<file path="src/rtl/uart_fsm_rx.sv">
// rtl/uart_fsm_rx.sv - UART 8N1 receive FSM with centre sampling and framing-error detection.
// Optional even-parity check enabled by defining UART_RX_PARITY_EN.
module uart_fsm_rx #(
    parameter int CLKS_PER_BIT = 5208
) (
    input  logic       clk,
    input  logic       rst,
    input  logic       rxd,
    output logic [7:0] data_out,
    output logic       rx_done,
    output logic       frame_err,
`ifdef UART_RX_PARITY_EN
    output logic       parity_err,
`endif
    output logic       rx_busy
);

    localparam int HALF_BIT = CLKS_PER_BIT / 2;
    localparam int CW       = $clog2(CLKS_PER_BIT);
    localparam logic [CW-1:0] HALF_TC = CW'(HALF_BIT - 1);
    localparam logic [CW-1:0] BIT_TC  = CW'(CLKS_PER_BIT - 1);

`ifdef UART_RX_PARITY_EN
    typedef enum logic [2:0] {
        IDLE, START, DATA, PARITY, STOP, BREAK
    } state_t;
`else
    typedef enum logic [2:0] {
        IDLE, START, DATA, STOP, BREAK
    } state_t;
`endif

    state_t        state, state_n;
    logic          rxd_m, rxd_s;
    logic [CW-1:0] clk_cnt, clk_cnt_n;
    logic [2:0]    bit_idx, bit_idx_n;
    logic [7:0]    shift, shift_n;
    logic [7:0]    data_out_n;
    logic          rx_done_n, frame_err_n;
`ifdef UART_RX_PARITY_EN
    logic          par_bit, par_bit_n;
    logic          parity_err_n;
`endif

    // Two-flop synchronizer; idles high so reset does not look like a start edge
    always_ff @(posedge clk or posedge rst) begin
        if (rst) begin
            rxd_m <= 1'b1;
            rxd_s <= 1'b1;
        end else begin
            rxd_m <= rxd;
            rxd_s <= rxd_m;
        end
    end

    always_ff @(posedge clk or posedge rst) begin
        if (rst) begin
            state <= IDLE;
        end else begin
            state <= state_n;
        end
    end

    always_ff @(posedge clk or posedge rst) begin
        if (rst) begin
            clk_cnt    <= '0;
            bit_idx    <= '0;
            shift      <= '0;
            data_out   <= '0;
            rx_done    <= 1'b0;
            frame_err  <= 1'b0;
`ifdef UART_RX_PARITY_EN
            par_bit    <= 1'b0;
            parity_err <= 1'b0;
`endif
        end else begin
            clk_cnt    <= clk_cnt_n;
            bit_idx    <= bit_idx_n;
            shift      <= shift_n;
            data_out   <= data_out_n;
            rx_done    <= rx_done_n;
            frame_err  <= frame_err_n;
`ifdef UART_RX_PARITY_EN
            par_bit    <= par_bit_n;
            parity_err <= parity_err_n;
`endif
        end
    end

    always_comb begin
        state_n      = state;
        clk_cnt_n    = clk_cnt;
        bit_idx_n    = bit_idx;
        shift_n      = shift;
        data_out_n   = data_out;
        rx_done_n    = 1'b0;
        frame_err_n  = 1'b0;
`ifdef UART_RX_PARITY_EN
        par_bit_n    = par_bit;
        parity_err_n = 1'b0;
`endif
        case (state)
            IDLE: begin
                clk_cnt_n = '0;
                bit_idx_n = '0;
                if (!rxd_s) begin
                    state_n = START;
                end
            end
            START: begin
                if (clk_cnt == HALF_TC) begin
                    clk_cnt_n = '0;
                    // Line back high at the start-bit centre means it was a glitch
                    state_n   = rxd_s ? IDLE : DATA;
                end else begin
                    clk_cnt_n = clk_cnt + CW'(1);
                end
            end
            DATA: begin
                if (clk_cnt == BIT_TC) begin
                    clk_cnt_n        = '0;
                    shift_n[bit_idx] = rxd_s;
                    if (bit_idx == 3'd7) begin
`ifdef UART_RX_PARITY_EN
                        state_n = PARITY;
`else
                        state_n = STOP;
`endif
                    end else begin
                        bit_idx_n = bit_idx + 3'd1;
                    end
                end else begin
                    clk_cnt_n = clk_cnt + CW'(1);
                end
            end
`ifdef UART_RX_PARITY_EN
            PARITY: begin
                if (clk_cnt == BIT_TC) begin
                    clk_cnt_n = '0;
                    par_bit_n = rxd_s;
                    state_n   = STOP;
                end else begin
                    clk_cnt_n = clk_cnt + CW'(1);
                end
            end
`endif
            STOP: begin
                if (clk_cnt == BIT_TC) begin
                    clk_cnt_n = '0;
                    if (rxd_s) begin
                        data_out_n   = shift;
                        rx_done_n    = 1'b1;
`ifdef UART_RX_PARITY_EN
                        parity_err_n = ^{shift, par_bit};
`endif
                        state_n      = IDLE;
                    end else begin
                        frame_err_n = 1'b1;
                        state_n     = BREAK;
                    end
                end else begin
                    clk_cnt_n = clk_cnt + CW'(1);
                end
            end
            BREAK: begin
                // A held-low line must go high before another start edge counts
                clk_cnt_n = '0;
                if (rxd_s) begin
                    state_n = IDLE;
                end
            end
            default: begin
                state_n = IDLE;
            end
        endcase
    end

    assign rx_busy = (state != IDLE);

endmodule

</file>
<file path="config.mk">
export PLATFORM = ihp-sg13g2
export DESIGN_NAME = uart_fsm_rx
export DESIGN_NICKNAME = d
export VERILOG_FILES = /design/src/rtl/uart_fsm_rx.sv
export SDC_FILE = /design/constraint.sdc
export NUM_CORES = 1
export LEC_CHECK = 0
export BUFFER_PORTS_ARGS = -buffer_cell sg13g2_buf_4
export CORE_MARGIN = 24
export CORE_UTILIZATION = 32
export DETAILED_ROUTE_END_ITERATION = 7
export HOLD_SLACK_MARGIN = 0.02
export PLACE_DENSITY = 0.55
export SLEW_MARGIN = 5
export SYNTH_ARGS = -nofsm -noshare
export SYNTH_HDL_FRONTEND = slang
export SYNTH_SLANG_ARGS = --single-unit
</file>
<file path="constraint.sdc">
create_clock -name clk -period 1.3 [get_ports clk]
set_input_delay 0.13 -clock clk [delete_from_list [all_inputs] [get_ports clk]]
set_output_delay 0.13 -clock clk [all_outputs]
set_load 0.05 [all_outputs]
</file>
After elaboration in Yosys (flattened, before gate mapping). Cells that the tools add are included. W data, S select, Z words.

Output and inout bits: 11. ROM bits: 0. Register bits after elaboration: 39. Bits in writable memories: 0. Bits in latches: 0. Logic and storage cells: 62. Input port bits: 3. Memories: 0.

Equal/unequal tests: 14. Div/mod/pow operators: 0. Shift-type cells: 0. Reduce and logical (&&, ||, !) cells: 11. Muxes and demuxes: 24. Add/sub/neg operators: 2. Multiply operators: 0. Bitwise operators: 0. Magnitude comparators: 2.

Operators by type and width (count): $pmux W13 S3 (1); $mux W3 (9); $mux W13 (2); $pmux W3 S5 (1); $ne A2 B2 Y1 const B (7); $add A13 B1 Y13 const B (1); $eq A13 B12 Y1 const B (1); $eq A13 B13 Y1 const B (1); $bwmux W8 (1); $mux W1 (7); $eq A3 B2 Y1 const B (2); $eq A3 B3 Y1 const B (2); $pmux W3 S2 (1); $reduce_and A3 Y1 (2); $reduce_and A6 Y1 (1); $reduce_bool A3 Y1 (2); $lt A3 B4 Y1 const B (1); $reduce_or A2 Y1 (2); $add A3 B1 Y3 const B (1); $demux W1 S3 (1); $eq A3 B1 Y1 const B (1); $ge A3 B1 Y1 const B (1); $logic_not A3 Y1 (1); $mux W2 (1); other kinds (3) (3).

Logic depth before layout (Yosys ltp).
Depth in word-level cells: 5. Depth in mapped cells: 6. Gate-level depth less buffers: 5.

Least setup slack after synthesis. OpenSTA, ideal clock, no wires.

Kind: reg2reg. Start: register clk_cnt[4]. End: register shift[0]. Setup time: 0.122 ns. Data required time: 1.178 ns. Arrival time: 1.070 ns. Slack: 0.107 ns. Cell stages (with the launch flop): 6. Clock period less this slack: 1.193 ns. Path buffers: 0. Path through: dfrbpq_1 nand3_1 nor4_2 nand3_1 nor4_1 mux2_1.

Word-level cells in the longest chain between the ends: 2.

Ends and longest elaborated chain: start: declaration (line 35) `logic [CW-1:0] clk_cnt, clk_cnt_n;`; start signal: assignment (line 77) `clk_cnt <= clk_cnt_n;`; $eq A13 B13 Y1 (line 120) `if (clk_cnt == BIT_TC) begin`; $reduce_and A2 Y1 (no line); end signal: assignment (line 79) `shift <= shift_n;`; end: declaration (line 37) `logic [7:0] shift, shift_n;`.

No other way between the ends. A chain may end at the register's enable or synchronous reset.

Worst setup path in the final report.
Start: register clk_cnt[11]. End: register shift[4].

Same word-level chain as after synthesis.

==> impl_metrics.csv <==
group,metric,value,unit
synth,syn_avg_cell_area,18.89,µm²
synth,synthTopCellsByArea,"dfrbpq_1 (56%), mux2_1 (9.0%), nor2_1 (3.6%), xnor2_1 (3.0%), nor3_1 (2.9%)",
critical_path,end_kind,"register",
power_and_ir_drop,intPower,0.002173,W
power_and_ir_drop,power.clock.fraction,19.8,%
floorplanning,coreArea,10140,µm²
global_routing,grt_pass1_vias,1602,
clock_network,cts_tree,"done",
floorplanning,start_util,33.90,%
synth,ys_seq_elements,39,
synth,syn-num-nets,185,
critical_path,cp_max_fo,5,
critical_path,worstPathRequired,1420,ps
global_routing,grt_pass1_wl,9734,µm
global_routing,grt_usage,3.751,%
final_layout,nNetsFinal,246,
critical_path,crit_type,"register to register",
synth,yosysTopAreaCell,"dfrbpq_1",
floorplanning,io_pins,14,
floorplanning,row_count,26,
clock_network,clk_pin_slew,40,ps
critical_path,start_kind,"register",
timing,skew,5.370,ps
final_layout,drive_above_1_share,14.05,%
synth,synth_cell_types,30,
timing,worstMarginPinSlew,240.6,ps
final_layout,syn_to_final_growth,18.36,%
timing,tns,0,ps
floorplanning,fp.dieW,151.7,µm
routing,wl,5668,µm
power_and_ir_drop,comb_power_share,12.7,%
critical_path,worstPathArrival,1300,ps
clock_network,cts_buffers,9,
clock_network,clock_latency,230,ps
power_and_ir_drop,cellPowerDensity,658.3,nW/µm²
timing,setup_viol,0,
placement,io_buffers,13,
global_routing,grt_overflow,0,
routing,drc,0,
power_and_ir_drop,switchingPower,0.0005052,W
placement,gp_congestion,0.4545,
final_layout,n_antenna_cell,0,
timing,drv_fanout,0,
routing,wl_per_cell,23.42,µm
timing,drv_slew,0,
final_layout,final_cell_count_no_fill,242,
placement,dp_slack,20.46,ps
routing,dr.pass1.iters,4,
status,status,"finished clean",
power_and_ir_drop,netSwitchingFraction,18.86,%
routing,drtAntennaViolNets,0,
synth,syn_inst,182,
floorplanning,fp.dieArea,23000,µm²
power_and_ir_drop,seqPwrFrac,67.5,%
global_routing,grt_max_degree,9,
power_and_ir_drop,finalPower,0.002679,W
hold_path,worst_hold_path_type,"register to register",
synth,yosysSeqAreaShare,55.57,%
placement,dpl.hpwl,4228,µm
timing,finalHoldViolations,0,
clock_network,h-tree-depth,3,
routing,viasPerCell,5.930,
timing,post-route-period-util,90.77,%
clock_network,clock_tree.root_cell,"buf_4",
routing,drt-initial-drc-count,118,
routing,vias,1435,
synth,yosysWarnings,1,
placement,dp_cells,230,
clock_network,clockBufferDepth,2,
synth,netlist.area_leader.share,55.57,%
clock_network,clock_sinks,39,
power_and_ir_drop,ir_worst_vdd,4753,µV
timing,period_minus_slack,1180,ps
synth,netlist_area,3438,µm²
timing,layout_setup_ws,120.0,ps
timing,slew_headroom,90.40,%
floorplanning,die_h,151.7,µm
global_routing,antenna_found_initial,0,
floorplanning,nWellTaps,0,
power_and_ir_drop,p_leak,394.4,nW
timing,fmax,847.5,MHz
job,maxCapViolCount,0,
[area by class of cell]
class                           instances  area (µm²)
Fill cell                             647        6073
Sequential cell                        39        1911
Multi-Input combinational cell        126        1450
Timing Repair Buffer                   55       508.0
Clock buffer                            9       130.6
Inverter                               12       65.32
Clock inverter                          1       5.443
[repair_timing]
| item | in CTS | in global routing |
|---|---|---|
| resized for setup | 0 | 7 |
| setup buffers | 0 | 1 |
| setup endpoints to repair | 0 | 28 |
| hold buffers | 1 | 0 |
| endpoints found under the hold margin | 1 | 0 |
[path summary, 6_finish.rpt]
check / start / endpoint / slack, ps / cells past startpoint
setup / recovery: clk_cnt[11] / shift[4] / 120 / 6
hold / removal: rxd_m / rxd_s / 200 / 0
setup reg to reg: clk_cnt[11] / shift[4] / 120 / 6
hold reg to reg: rxd_m / rxd_s / 200 / 0
max in group asynchronous: rst / clk_cnt[0] / 780 / 3
min in group asynchronous: rst / shift[2] / 210 / 2
[power by group through the flow]
| stage | Sequential [W] | Combinational (W) | Clock (W) |
|---|---|---|---|
| after floorplan | 0.00187 | 0.000171 | 0 |
| after global placement | 0.00183 | 0.000320 | 0 |
| after detailed placement | 0.00183 | 0.000324 | 0 |
| after CTS | 0.00181 | 0.000329 | 0.000556 |
| after global routing | 0.00182 | 0.000392 | 0.000610 |
| final | 0.00181 | 0.000339 | 0.000531 |
[worst max-delay path, stage by stage (launching register included)]
cell and delay, ps:
dfrbpq_1 190, nor4_2 150, nor2b_2 170, nand3_1 90
buf_1 110, nor4_1 150, mux2_1 190
[logic make-up (layout without fill, tap and decap cells)]
logic type                after synthesis  after routing  synth area share [%]
and+or+nand+nor                        79             79                 21.64
AOI/OAI and AO/OA                      18             18                 5.065
DFF                                    39             39                 55.57
buffers and inverters                  17             77                 3.694
xor gates and xnor gates               12             12                 5.066
muxes                                  17             17                 8.971
[registers in the layout (all words and copies together), names as in the netlist]
signal,cells
clk_cnt,13
data_out,8
shift,8
bit_idx,3
state,3
frame_err,1
rx_done,1
rxd_m,1
rxd_s,1
[metal layers]
layer / track usage, % / wire length [µm] / vias up / part of all wire, %
Metal2: 9.080 / 2977 / 637 / 53
Metal4: 0 / 52 / 0 / 0.92
Metal5: 0 / 0 / - / 0
Metal3: 6.223 / 2638 / 11 / 47
Metal1: - / - / 787 / -
[per-stage QoR]
stage               cell area [µm²]  hold WS [ps]  utilization [%]
detailed placement             3859         189.4            38.05
floorplan                      3438         180.8                -
global placement               3859         187.6            38.05
CTS                            4012         201.0            39.55
finish                         4070         202.5            40.13
global route                   4070         212.7            40.13
[synthesized netlist by cell type]
cell      number
buf_2          1
and4_1         2
or2_1          2
and3_1         2
nor2_1        17
a22oi_1        1
nor2b_1        4
a21o_1         1
xor2_1         5
nand2b_1       4
xnor2_1        7
buf_8          1
nor4_2         1
a221oi_1       1
nand2_2        1
nor4_1         7
nand3b_1       3
or3_1          2
inv_1         12
nand4_1        6
nand3_1        5
mux2_1        17
buf_1          2
and2_1         3
dfrbpq_1      39
nand2_1        9
nor3_1        11
buf_4          1
o21ai_1        7
a21oi_1        8
[cell usage in the layout, fill, tap and decap left out, types with 2 or more instances in the layout]
cell / count
and2_1: 3
dfrbpq_1: 39
mux2_1: 17
or3_1: 2
inv_1: 13
nand2_1: 9
buf_2: 3
o21ai_1: 7
buf_4: 22
and4_1: 2
nor2b_1: 3
and3_1: 2
or2_1: 2
buf_1: 38
nand4_1: 6
xor2_1: 5
nand2b_1: 4
nor3_1: 9
nor4_2: 3
xnor2_1: 7
nor3_2: 2
a21oi_1: 7
nor2_1: 16
nand3_1: 5
nand3b_1: 3
nor4_1: 5
(Power assumes the default switching activity.)
